[config.mk]
export PLATFORM = ihp-sg13g2
export DESIGN_NAME = id_ex_stage
export DESIGN_NICKNAME = d
export VERILOG_FILES = /design/src/rtl/id_ex_stage_pkg.sv /design/src/rtl/id_ex_stage_fwd_unit.sv /design/src/rtl/id_ex_stage.sv
export SDC_FILE = /design/constraint.sdc
export NUM_CORES = 1
export LEC_CHECK = 0
export BUFFER_PORTS_ARGS = -buffer_cell sg13g2_buf_2
export CAP_MARGIN = 0
export CORE_MARGIN = 24
export CORE_UTILIZATION = 49
export CTS_CLUSTER_DIAMETER = 60
export CTS_CLUSTER_SIZE = 5
export DETAILED_ROUTE_END_ITERATION = 10
export PLACE_DENSITY = 0.83
export SYNTH_ARGS = -nofsm -noshare
export SYNTH_HDL_FRONTEND = slang
export SYNTH_SLANG_ARGS = --single-unit
[constraint.sdc]
create_clock -name clk -period 1.65 [get_ports clk]
set_input_delay 0.0825 -clock clk [delete_from_list [all_inputs] [get_ports clk]]
set_output_delay 0.0825 -clock clk [all_outputs]
set_load 0.03 [all_outputs]
[src/rtl/id_ex_stage_pkg.sv]
// Shared encodings for the ID/EX stage: ALUOp and WDSel codes plus forwarding selects.
package id_ex_stage_pkg;

  localparam logic [4:0] ALUOp_nop   = 5'b00000;
  localparam logic [4:0] ALUOp_lui   = 5'b00001;
  localparam logic [4:0] ALUOp_auipc = 5'b00010;
  localparam logic [4:0] ALUOp_add   = 5'b00011;
  localparam logic [4:0] ALUOp_sub   = 5'b00100;
  localparam logic [4:0] ALUOp_and   = 5'b00101;
  localparam logic [4:0] ALUOp_or    = 5'b00110;
  localparam logic [4:0] ALUOp_xor   = 5'b00111;

  localparam logic [1:0] WDSel_FromALU = 2'b00;
  localparam logic [1:0] WDSel_FromMEM = 2'b01;
  localparam logic [1:0] WDSel_FromPC  = 2'b10;

  typedef enum logic [1:0] {
    FWD_RF  = 2'b00,
    FWD_EXM = 2'b01,
    FWD_WB  = 2'b10
  } fwd_sel_e;

endpackage

[src/rtl/id_ex_stage_fwd_unit.sv]
// Bypass source select for one EX-stage source register; the younger EX/MEM result wins.
module fwd_unit
  import id_ex_stage_pkg::*;
#(
  parameter int RWIDTH = 5
) (
  input  logic [RWIDTH-1:0] rs,
  input  logic [RWIDTH-1:0] exm_rd,
  input  logic              exm_regwrite,
  input  logic [RWIDTH-1:0] wb_rd,
  input  logic              wb_regwrite,
  output fwd_sel_e          sel
);

  always_comb begin
    sel = FWD_RF;
    if (rs != '0) begin
      if (exm_regwrite && (exm_rd == rs))    sel = FWD_EXM;
      else if (wb_regwrite && (wb_rd == rs)) sel = FWD_WB;
    end
  end

endmodule

[src/rtl/id_ex_stage.sv]
// ID/EX pipeline register with load-use stall, flush bubbles and operand bypassing.
// Optional performance counters are built when IDEX_PERF_CNT_EN is defined.
module id_ex_stage
  import id_ex_stage_pkg::*;
#(
  parameter int XLEN   = 32,
  parameter int RWIDTH = 5
) (
  input  logic              clk,
  input  logic              rst,
  input  logic              id_valid,
  input  logic [XLEN-1:0]   id_pc,
  input  logic [XLEN-1:0]   id_rs1_data,
  input  logic [XLEN-1:0]   id_rs2_data,
  input  logic [XLEN-1:0]   id_imm,
  input  logic [RWIDTH-1:0] id_rs1,
  input  logic [RWIDTH-1:0] id_rs2,
  input  logic [RWIDTH-1:0] id_rd,
  input  logic              id_use_rs1,
  input  logic              id_use_rs2,
  input  logic [4:0]        id_aluop,
  input  logic              id_alusrc,
  input  logic              id_regwrite,
  input  logic              id_memread,
  input  logic              id_memwrite,
  input  logic [1:0]        id_wdsel,
  input  logic              flush_i,
  input  logic [RWIDTH-1:0] exm_rd,
  input  logic              exm_regwrite,
  input  logic [XLEN-1:0]   exm_result,
  input  logic [RWIDTH-1:0] wb_rd,
  input  logic              wb_regwrite,
  input  logic [XLEN-1:0]   wb_data,
  output logic              stall_o,
  output logic              ex_valid,
  output logic [XLEN-1:0]   alu_a,
  output logic [XLEN-1:0]   alu_b,
  output logic [4:0]        alu_op,
  output logic [XLEN-1:0]   ex_pc,
  output logic [XLEN-1:0]   ex_store_data,
  output logic [RWIDTH-1:0] ex_rd,
  output logic              ex_regwrite,
  output logic              ex_memread,
  output logic              ex_memwrite,
  output logic [1:0]        ex_wdsel,
  output logic [31:0]       stall_cnt,
  output logic [31:0]       flush_cnt
);

  typedef struct packed {
    logic              valid;
    logic [XLEN-1:0]   pc;
    logic [XLEN-1:0]   rs1_data;
    logic [XLEN-1:0]   rs2_data;
    logic [XLEN-1:0]   imm;
    logic [RWIDTH-1:0] rs1;
    logic [RWIDTH-1:0] rs2;
    logic [RWIDTH-1:0] rd;
    logic [4:0]        aluop;
    logic              alusrc;
    logic              regwrite;
    logic              memread;
    logic              memwrite;
    logic [1:0]        wdsel;
  } id_ex_t;

  id_ex_t   ex_q;
  id_ex_t   ex_d;
  logic     hz;
  fwd_sel_e sel1, sel2;
  logic [XLEN-1:0] fwd_rs1, fwd_rs2;

  assign hz = ex_q.valid && ex_q.memread && (ex_q.rd != '0) && id_valid &&
              ((id_use_rs1 && (id_rs1 == ex_q.rd)) || (id_use_rs2 && (id_rs2 == ex_q.rd)));
  assign stall_o = hz && !flush_i;

  // Controls are qualified by id_valid so an empty EX slot never writes anything.
  always_comb begin
    ex_d          = '0;
    ex_d.valid    = id_valid;
    ex_d.pc       = id_pc;
    ex_d.rs1_data = id_rs1_data;
    ex_d.rs2_data = id_rs2_data;
    ex_d.imm      = id_imm;
    ex_d.rs1      = id_rs1;
    ex_d.rs2      = id_rs2;
    ex_d.rd       = id_rd;
    ex_d.alusrc   = id_alusrc;
    ex_d.wdsel    = id_wdsel;
    if (id_valid) begin
      ex_d.aluop    = id_aluop;
      ex_d.regwrite = id_regwrite;
      ex_d.memread  = id_memread;
      ex_d.memwrite = id_memwrite;
    end
  end

  always_ff @(posedge clk) begin
    if (rst)                ex_q <= '0;
    else if (flush_i || hz) ex_q <= '0;
    else                    ex_q <= ex_d;
  end

  fwd_unit #(.RWIDTH(RWIDTH)) u_fwd_rs1 (
    .rs(ex_q.rs1), .exm_rd(exm_rd), .exm_regwrite(exm_regwrite),
    .wb_rd(wb_rd), .wb_regwrite(wb_regwrite), .sel(sel1)
  );

  fwd_unit #(.RWIDTH(RWIDTH)) u_fwd_rs2 (
    .rs(ex_q.rs2), .exm_rd(exm_rd), .exm_regwrite(exm_regwrite),
    .wb_rd(wb_rd), .wb_regwrite(wb_regwrite), .sel(sel2)
  );

  always_comb begin
    fwd_rs1 = ex_q.rs1_data;
    case (sel1)
      FWD_EXM: fwd_rs1 = exm_result;
      FWD_WB:  fwd_rs1 = wb_data;
      default: fwd_rs1 = ex_q.rs1_data;
    endcase
    fwd_rs2 = ex_q.rs2_data;
    case (sel2)
      FWD_EXM: fwd_rs2 = exm_result;
      FWD_WB:  fwd_rs2 = wb_data;
      default: fwd_rs2 = ex_q.rs2_data;
    endcase
  end

  assign ex_valid      = ex_q.valid;
  assign alu_a         = fwd_rs1;
  assign alu_b         = ex_q.alusrc ? ex_q.imm : fwd_rs2;
  assign alu_op        = ex_q.aluop;
  assign ex_pc         = ex_q.pc;
  assign ex_store_data = fwd_rs2;
  assign ex_rd         = ex_q.rd;
  assign ex_regwrite   = ex_q.regwrite;
  assign ex_memread    = ex_q.memread;
  assign ex_memwrite   = ex_q.memwrite;
  assign ex_wdsel      = ex_q.wdsel;

`ifdef IDEX_PERF_CNT_EN
  logic [31:0] stall_q, flush_q;

  always_ff @(posedge clk) begin
    if (rst) begin
      stall_q <= '0;
      flush_q <= '0;
    end else begin
      if (stall_o) stall_q <= stall_q + 32'd1;
      if (flush_i) flush_q <= flush_q + 32'd1;
    end
  end

  assign stall_cnt = stall_q;
  assign flush_cnt = flush_q;
`else
  assign stall_cnt = '0;
  assign flush_cnt = '0;
`endif

endmodule

==> results of run 1 <==
-- area by class of cell --
type / instances / area [um2]
Clock buffer: 49 / 1500
Clock inverter: 5 / 27.2
Fill cell: 826 / 4190
Inverter: 255 / 1390
Multi-Input combinational cell: 507 / 5310
Sequential cell: 155 / 7610
Tie cell: 219 / 1590
Timing Repair Buffer: 684 / 9010
-- cells in the final DEF (no fill, tap or decap), types with 27 or more instances in the layout --
cell / synthesis / final
a21o_1: 32 / 31
a21oi_1: 95 / 60
a21oi_2: 0 / 35
a22oi_1: 66 / 66
buf_1: 130 / 64
buf_2: 37 / 313
buf_4: 1 / 65
buf_8: 0 / 109
dfrbpq_1: 155 / 147
dlygate4sd3_1: 0 / 157
inv_1: 255 / 260
mux2_1: 32 / 32
nand2_1: 68 / 41
nand2_2: 0 / 27
nor2_1: 149 / 148
tiehi: 1 / 155
tielo: 1 / 64
-- what timing repair did --
item	4_1_cts	5_1_grt
endpoints found under the hold margin	154	2
resized for setup	184	147
endpoints found under the setup margin	95	117
hold buffers	155	2
pin swaps	58	89
setup buffers	23	30
-- layer usage --
metal	wire length, um	vias up
Metal1	-	4706
Metal2	32700	5134
Metal3	25200	1016
Metal4	8520	46
Metal5	262	-
-- path summary, 6_finish.rpt --
kind	to	from	depth (start not counted)
worst min-delay path	ex_valid$_SDFF_PP0_	id_valid	4
worst max register to register	ex_memread$_SDFF_PP0_	ex_rd[2]$_SDFF_PP0_	8
worst min register to register	ex_rd[4]$_SDFF_PP0_	ex_valid$_SDFF_PP0_	4
worst max-delay path	alu_a[14]	ex_q[25]$_SDFF_PP0_	10
-- critical path: cells and delay by family (launching register included) --
kind                      cells  cell delay, ns
xor gates and xnor gates      1            0.12
muxes                         1            0.15
and+or+nand+nor               1            0.17
DFF                           1            0.19
buffers and inverters         5            0.57
AOI/OAI and AO/OA             2            0.25
-- kinds of logic after synthesis --
logic type | Yosys count
muxes | 32
DFF | 155
other | 2
buffers and inverters | 423
and+or+nand+nor | 249
xor gates and xnor gates | 28
AOI/OAI and AO/OA | 198
-- state kept, by name, indices dropped and copies added (netlist names) --
name / flops
alu_op: 5
ex_memread: 1
ex_memwrite: 1
ex_pc: 32
ex_q: 107
ex_rd: 5
ex_regwrite: 1
ex_valid: 1
ex_wdsel: 2
-- stage by stage --
stage | area [um2] | std cells | hold WS [ns] | power, W | worst slack, ns
after floorplan | 16800 | 1304 | 0.166 | 0.00594 | 0.398
after global placement | 19900 | 1613 | 0.229 | 0.00634 | 0.119
after detailed placement | 19900 | 1613 | 0.230 | 0.00637 | 0.0858
after CTS | 25200 | 1845 | 0.0305 | 0.0108 | -0.0910
after global routing | 26400 | 1874 | 0.140 | 0.0114 | -0.350
final | 26400 | 1874 | 0.145 | 0.0112 | -0.252
-- report_power, final --
group | switching (W) | internal [W]
Combinational | 0.000885 | 0.000748
Sequential | 0.0000504 | 0.00525
Clock | 0.00137 | 0.00288
Total | 0.00230 | 0.00888
==> impl_metrics.env, run 1 <==
export IMPL_dp_hpwl_um=38200
export IMPL_grt_util_metal3=0.211
export IMPL_fmaxAchievable_mhz=526
export IMPL_firstDrtPassIters=5
export IMPL_worst_pin_slew_ns=0.288
export IMPL_cp_end_kind="primary output"
export IMPL_layout_setup_ws_ns=-0.252
export IMPL_maxCapViolations=0
export IMPL_finClkSkew_ns=0.0157
export IMPL_grt_max_degree=17
export IMPL_grt_pass1_vias=9860
export IMPL_route_detailed_drc=0
export IMPL_gr_usage_metal2=0.400
export IMPL_final_util=0.863
export IMPL_initial_utilization=0.498
export IMPL_critPathMostFrequentCell="buf_4"
export IMPL_cp_cell_sequence="buf_1, xor2_1, nor4_2, buf_2, buf_8, buf_4, a21oi_1, mux2_1, a21o_1, buf_4"
export IMPL_syn2layout_area_growth_pct=73.5
export IMPL_slew_violations=0
export IMPL_ant_nets=0
export IMPL_ios=445
export IMPL_clock_latency_ns=0.37
export IMPL_overflow=0
export IMPL_drive_gt1_frac=0.318
export IMPL_grt_use_metal4=0.0189
export IMPL_slowest_stage="dfrbpq_2"
export IMPL_tns_ns=-10.82
export IMPL_synth_seq_cells=155
export IMPL_hp_class="input port to register"
export IMPL_initialDrtViolationCount=1127
export IMPL_cts_tree="done"
export IMPL_max_stage_delay_ns=0.19
export IMPL_failed_checks="max-fanout violations, negative setup slack"
export IMPL_rsz0062_at_grt="yes"
export IMPL_grt_pass1_wl_um=84600
export IMPL_synth_area_um2=15200
export IMPL_cts_htree_levels=5
export IMPL_numCtsBuffers=49
export IMPL_tapCellCount=0
export IMPL_setup_viol=94
export IMPL_drv_fanout=1
export IMPL_crit_required_ns=1.57
export IMPL_synth_top_area_frac=0.498
export IMPL_yosys_cell_count_top_type="inv_1"
export IMPL_num_nets_final=2107
export IMPL_ys_top_cells_by_count="inv_1 (255), dfrbpq_1 (155), nor2_1 (149)"
export IMPL_busiest_layer="Metal2"
export IMPL_fin_crit_ns=1.90
export IMPL_powerDensity_nw_per_um2=423
export IMPL_die_h_um=224
export IMPL_rows=46
export IMPL_clkTransAtPathRegs_ns=0.03
export IMPL_power_leakage_nw=602
export IMPL_synth_largest_area_cell="dfrbpq_1"
export IMPL_via_per_inst=5.82
export IMPL_r2r_slack_ns=0.04
export IMPL_crit_path_start_kind="register"
export IMPL_synth_simple_area_share=0.126
export IMPL_grt_usage=0.152
export IMPL_core_um2=30600
export IMPL_clockBufferDepth=3
export IMPL_finalHoldViolations=0
export IMPL_cts_root_buf="buf_8"
export IMPL_yosys_warnings=1
export IMPL_synth_comb_area_leader="buffers and inverters"
export IMPL_status="finished with violations"
export IMPL_synthCells=1087
export IMPL_worstPathArrival_ns=1.82
export IMPL_worstSetupPathType="register to primary output"
export IMPL_slew_headroom=0.885
export IMPL_portBuffers=380
export IMPL_synth_seq_area_share=0.498
export IMPL_wire_per_inst_um=35.6
export IMPL_syn_avg_cell_area_um2=14.0
export IMPL_die_w_um=224
export IMPL_period_share=1.15
export IMPL_vdd_drop_max_uv=4200
export IMPL_synthMuxAreaShare=0.0381
export IMPL_antenna_found_initial=0
export IMPL_synth_compound_area_frac=0.135
export IMPL_worst_path_max_fanout=8
export IMPL_die_area_um2=50300
export IMPL_num_antenna_cells=0
export IMPL_ys_types=26
export IMPL_gp_congestion=0.636
export IMPL_synth_xor_area_frac=0.0267
export IMPL_totalWireLength_um=66700
export IMPL_dr_total_vias=10900
export IMPL_cts_sinks=155
export IMPL_yosys_most_used_dff="dfrbpq_1"
export IMPL_synth_area_top_cells="dfrbpq_1 (50%), inv_1 (9.1%), nor2_1 (7.1%), buf_1 (6.2%), a21oi_1 (5.7%)"
Power figures use the tool's default switching activity.
==> inputs of run 2 (changes only) <==
--- a/config.mk
+++ b/config.mk
@@ -13,6 +13,7 @@
 export CTS_CLUSTER_SIZE = 5
 export DETAILED_ROUTE_END_ITERATION = 10
 export PLACE_DENSITY = 0.83
+export REMOVE_ABC_BUFFERS = 1
 export SYNTH_ARGS = -nofsm -noshare
 export SYNTH_HDL_FRONTEND = slang
 export SYNTH_SLANG_ARGS = --single-unit
==> impl_metrics.env, run 2 (synthesized netlist as in run 1, its figures left out) <==
export IMPL_totalWireLength_um=71200
export IMPL_maxCapViolations=0
export IMPL_drv_fanout=1
export IMPL_cts_htree_levels=5
export IMPL_cts_sinks=155
export IMPL_tapCellCount=0
export IMPL_p_seq_frac=0.467
export IMPL_slowest_stage="dfrbpq_2"
export IMPL_fin_crit_ns=1.87
export IMPL_clock_power_share=0.383
export IMPL_setup_viol=94
export IMPL_period_share=1.13
export IMPL_crit_path_start_kind="register"
export IMPL_grt_usage=0.163
export IMPL_r2r_slack_ns=0.05
export IMPL_finClkSkew_ns=0.00785
export IMPL_path_buf_inv=4
export IMPL_failed_checks="max-fanout violations, negative setup slack"
export IMPL_cp_end_kind="primary output"
export IMPL_num_nets_final=2107
export IMPL_grt_pass1_vias=10100
export IMPL_hold_depth=6
export IMPL_die_h_um=224
export IMPL_core_um2=30600
export IMPL_clkTransAtPathRegs_ns=0.03
export IMPL_vdd_drop_max_uv=10600
export IMPL_final_common_cell="buf_2"
export IMPL_worstSetupPathType="register to primary output"
export IMPL_die_area_um2=50300
export IMPL_die_w_um=224
export IMPL_rsz0062_at_grt="yes"
export IMPL_r2r_start="ex_rd[4]$_SDFF_PP0_"
export IMPL_cp_top_family="buffers and inverters"
export IMPL_initialDrtViolationCount=1197
export IMPL_mostFrequentLayoutCells="buf_2 (317), inv_1 (260), tiehi (155), dlygate4sd3_1 (155), nor2_1 (149)"
export IMPL_largest_reg_flops=107
export IMPL_slew_headroom=0.902
export IMPL_powerDensity_nw_per_um2=418
export IMPL_rr_worst_depth=9
export IMPL_clock_latency_ns=0.37
export IMPL_cp_cell_sequence="xor2_1, nor4_2, and2_2, buf_8, buf_16, buf_16, a22oi_1, a22oi_1, buf_2"
export IMPL_switching_share=0.214
export IMPL_worst_path_max_fanout=8
export IMPL_tns_ns=-12.10
export IMPL_worst_pin_slew_ns=0.245
export IMPL_hp_class="input port to register"
export IMPL_firstDrtPassIters=7
export IMPL_finalHoldViolations=0
export IMPL_slew_violations=0
export IMPL_ant_nets=0
export IMPL_numCtsBuffers=49
export IMPL_dp_hpwl_um=38700
export IMPL_combPwrFrac=0.150
export IMPL_dr_total_vias=11200
export IMPL_antenna_found_initial=0
export IMPL_overflow=0
export IMPL_via_per_inst=5.99
export IMPL_portBuffers=380
export IMPL_crit_start="ex_q[17]$_SDFF_PP0_"
export IMPL_fmaxAchievable_mhz=535
export IMPL_grt_max_degree=17
export IMPL_wire_per_inst_um=38.0
export IMPL_regMostFlops="ex_q"
export IMPL_p_sw_w=0.00243
export IMPL_fin_cells=1874
export IMPL_cts_root_buf="buf_8"
export IMPL_crit_end="alu_b[16]"
export IMPL_syn2layout_area_growth_pct=78.0
export IMPL_ios=445
export IMPL_route_detailed_drc=0
export IMPL_final_util=0.886
export IMPL_worstPathArrival_ns=1.79
export IMPL_reg2reg_to="ex_q[113]$_SDFF_PP0_"
export IMPL_grt_pass1_wl_um=89800
export IMPL_drive_gt1_frac=0.344
export IMPL_cts_tree="done"
export IMPL_status="finished with violations"
export IMPL_rows=46
export IMPL_worstSetupPathDepth=9
export IMPL_worstHoldStart="rst"
export IMPL_dp_cells=1622
export IMPL_num_antenna_cells=0
export IMPL_gp_congestion=0.631
export IMPL_max_stage_delay_ns=0.21
export IMPL_p_int_w=0.00891
export IMPL_power_leakage_nw=585
export IMPL_layout_setup_ws_ns=-0.219
export IMPL_clockBufferDepth=3
export IMPL_initial_utilization=0.498
export IMPL_fillers=731
export IMPL_crit_required_ns=1.57
==> run 2: cell count changes in the layout (fill, tap and decap cells not counted), sizes merged <==
cell / change
dlygate4sd3: -2
buf: +2
==> run 2: power by group through the flow <==
stage                     combinational (W)  sequential (W)  clock [W]
final                               0.00170         0.00530    0.00435
after global routing                0.00178         0.00531    0.00451
after CTS                           0.00142         0.00529    0.00421
after detailed placement            0.00105         0.00532          0
after global placement              0.00103         0.00532          0
after floorplan                    0.000569         0.00536          0
==> run 2: worst min-delay path, delay by kind of cell <==
kind            cells  cell delay, ns
simple gates        2            0.07
buf+inv             3            0.23
compound gates      1            0.06
==> run 2: what timing repair did <==
| item | CTS | global route |
|---|---|---|
| resized for setup | 229 | 173 |
| setup buffers | 23 | 26 |
| pin swaps | 82 | 74 |
| hold buffers | 155 | 0 |
| setup endpoints to repair | 96 | 142 |
| hold endpoints to repair | 154 | 0 |
==> run 2: final cells by class <==
| type | instances | area, um2 | area share |
|---|---|---|---|
| tie | 219 | 1590 | 0.0586 |
| inverter | 255 | 1390 | 0.0511 |
| multi-input combinational | 507 | 5460 | 0.201 |
| sequential | 155 | 7610 | 0.280 |
| timing repair buffer | 684 | 9560 | 0.352 |
| clock buffer | 49 | 1500 | 0.0554 |
| clock inverter | 5 | 27.2 | 0.00100 |
==> run 2: per-layer routing <==
layer,up-vias,wire (um),global-route usage
Metal5,-,108,0
Metal4,27,11000,0.0324
Metal3,1110,25000,0.207
Metal2,5368,35100,0.444
Metal1,4720,-,-
==> run 2: metrics by stage <==
stage	setup slack (ns)	power (W)	hold WS [ns]	cell area, um2
2_1_floorplan	-2.68	0.00593	0.166	15500
3_3_place_gp	0.150	0.00635	0.229	19900
3_5_place_dp	0.0898	0.00638	0.231	19900
4_1_cts	-0.107	0.0109	0.0510	25700
5_1_grt	-0.300	0.0116	0.107	27100
6_report	-0.219	0.0113	0.119	27100
==> run 2: how the worst min path moves through the flow <==
stage                                 endpoint  slack (ns)
after floorplan            ex_pc[0]$_SDFF_PP0_        0.17
after global placement     ex_pc[8]$_SDFF_PP0_        0.23
after detailed placement  ex_pc[22]$_SDFF_PP0_        0.23
after CTS                 ex_q[107]$_SDFF_PP0_        0.05
after global routing       ex_q[22]$_SDFF_PP0_        0.11
final                      ex_q[22]$_SDFF_PP0_        0.12
==> inputs of run 3 (changes only) <==
--- a/config.mk
+++ b/config.mk
@@ -14,6 +14,7 @@
 export DETAILED_ROUTE_END_ITERATION = 10
 export PLACE_DENSITY = 0.83
 export REMOVE_ABC_BUFFERS = 1
+export SETUP_SLACK_MARGIN = 0.15
 export SYNTH_ARGS = -nofsm -noshare
 export SYNTH_HDL_FRONTEND = slang
 export SYNTH_SLANG_ARGS = --single-unit
==> impl_metrics.env, run 3 (synthesized netlist as in run 1, its figures left out) <==
export IMPL_antenna_found_initial=0
export IMPL_max_stage_delay_ns=0.33
export IMPL_portBuffers=380
export IMPL_worstPathArrival_ns=1.83
export IMPL_cts_tree="done"
export IMPL_p_total_w=0.0114
export IMPL_gp_congestion=0.631
export IMPL_num_nets_final=2115
export IMPL_initial_utilization=0.498
export IMPL_metal2_length_um=36100
export IMPL_rsz0062_at_grt="yes"
export IMPL_status="finished with violations"
export IMPL_maxCapViolations=0
export IMPL_dp_hpwl_um=38700
export IMPL_cp_end_kind="primary output"
export IMPL_power_leakage_nw=579
export IMPL_switching_share=0.218
export IMPL_fillers=776
export IMPL_crit_path_start_kind="register"
export IMPL_slew_violations=0
export IMPL_die_h_um=224
export IMPL_drv_fanout=1
export IMPL_num_antenna_cells=0
export IMPL_worstSetupPathType="register to primary output"
export IMPL_die_area_um2=50300
export IMPL_cts_htree_levels=5
export IMPL_syn2layout_area_growth_pct=77.4
export IMPL_grt_pass1_wl_um=92700
export IMPL_fmaxAchievable_mhz=523
export IMPL_failed_checks="max-fanout violations, negative setup slack"
export IMPL_crit_required_ns=1.57
export IMPL_powerDensity_nw_per_um2=421
export IMPL_finalHoldViolations=0
export IMPL_vdd_drop_max_uv=15900
export IMPL_overflow=0
export IMPL_path_buf_inv=3
export IMPL_regMostFlops="ex_q"
export IMPL_numCtsBuffers=49
export IMPL_finClkSkew_ns=0.0134
export IMPL_largest_reg_flops=107
export IMPL_wire_per_inst_um=38.8
export IMPL_ios=445
export IMPL_period_share=1.16
export IMPL_tapCellCount=0
export IMPL_dr_total_vias=11400
export IMPL_core_um2=30600
export IMPL_p_seq_frac=0.466
export IMPL_slew_headroom=0.900
export IMPL_cts_sinks=155
export IMPL_via_per_inst=6.08
export IMPL_combPwrFrac=0.149
export IMPL_slowest_stage="or4_2"
export IMPL_clockBufferDepth=3
export IMPL_initialDrtViolationCount=1211
export IMPL_cp_top_family="simple AND/OR/NAND/NOR gates"
export IMPL_clock_power_share=0.385
export IMPL_rows=46
export IMPL_worst_path_max_fanout=5
export IMPL_grt_usage=0.169
export IMPL_hp_class="input port to register"
export IMPL_grt_max_degree=17
export IMPL_grt_pass1_vias=10300
export IMPL_totalWireLength_um=72900
export IMPL_fin_crit_ns=1.91
export IMPL_route_detailed_drc=0
export IMPL_drive_gt1_frac=0.344
export IMPL_p_int_w=0.00890
export IMPL_firstDrtPassIters=5
export IMPL_post_place_ws_ns=0.0898
export IMPL_final_common_cell="buf_2"
export IMPL_clkTransAtPathRegs_ns=0.03
export IMPL_setup_viol=96
export IMPL_cts_root_buf="buf_8"
export IMPL_clock_latency_ns=0.38
export IMPL_layout_setup_ws_ns=-0.262
export IMPL_p_sw_w=0.00248
export IMPL_critPathMostFrequentCell="buf_8"
export IMPL_die_w_um=224
export IMPL_tns_ns=-13.50
export IMPL_worst_pin_slew_ns=0.252
export IMPL_dr_wl_metal4_um=11100
export IMPL_mostFrequentLayoutCells="buf_2 (320), inv_1 (260), tiehi (155), dlygate4sd3_1 (155), nor2_1 (149)"
export IMPL_dr_wl_metal3_um=25700
export IMPL_cp_cell_sequence="xnor2_1, nand4_1, or4_2, buf_8, buf_8, mux2_2, a21o_1, buf_4"
export IMPL_ant_nets=0
## run 3: final cells by class
type | count | area [um2] | area share
multi-input combinational | 507 | 5460 | 0.202
clock buffer | 49 | 1500 | 0.0556
tie | 219 | 1590 | 0.0588
clock inverter | 5 | 27.2 | 0.00101
sequential | 155 | 7620 | 0.282
timing repair buffer | 692 | 9460 | 0.350
inverter | 255 | 1390 | 0.0513
## run 3: worst paths after layout
kind | to | start | slack, ns | cells past startpoint
worst max-delay path | alu_a[30] | ex_q[22]$_SDFF_PP0_ | -0.26 | 8
worst min-delay path | ex_q[22]$_SDFF_PP0_ | rst | 0.11 | 6
worst max register to register | ex_q[41]$_SDFF_PP0_ | ex_rd[4]$_SDFF_PP0_ | 0.11 | 9
worst min register to register | ex_q[22]$_SDFF_PP0_ | ex_memread$_SDFF_PP0_ | 0.67 | 5
## run 3: power by group through the flow
stage | Combinational (W) | Clock (W) | Sequential, W
3_5_place_dp | 0.00105 | 0 | 0.00532
6_report | 0.00169 | 0.00438 | 0.00531
2_1_floorplan | 0.000569 | 0 | 0.00536
3_3_place_gp | 0.00103 | 0 | 0.00532
5_1_grt | 0.00176 | 0.00453 | 0.00531
4_1_cts | 0.00146 | 0.00421 | 0.00529
## run 3: routing by layer
layer / GRT usage / up-vias / share of wire
Metal1: - / 4720 / -
Metal2: 0.465 / 5502 / 0.49
Metal3: 0.211 / 1181 / 0.35
Metal4: 0.0341 / 32 / 0.15
Metal5: 0.000477 / - / 0.0018
## run 3: timing repair
item,in CTS,in global routing
setup endpoints to repair,136,202
hold buffers,155,0
endpoints found under the hold margin,154,0
setup buffers,26,25
pin swaps,111,40
resized for setup,300,84
## run 3: per-stage QoR
step                      std cells   util  instance area [um2]  hold WS, ns
final                          1882  0.883                27000        0.109
after global placement         1621  0.650                19900        0.229
after CTS                      1857  0.858                26300       0.0628
after global routing           1882  0.883                27000        0.121
after detailed placement       1622  0.651                19900        0.231
after floorplan                1136      -                15500        0.166
## run 3: tightest hold or removal path: cells and delay by family
kind                   cells  cell delay (ns)
AO/OA/AOI/OAI              1             0.05
buffers and inverters      3             0.24
AND/OR/NAND/NOR            2             0.07
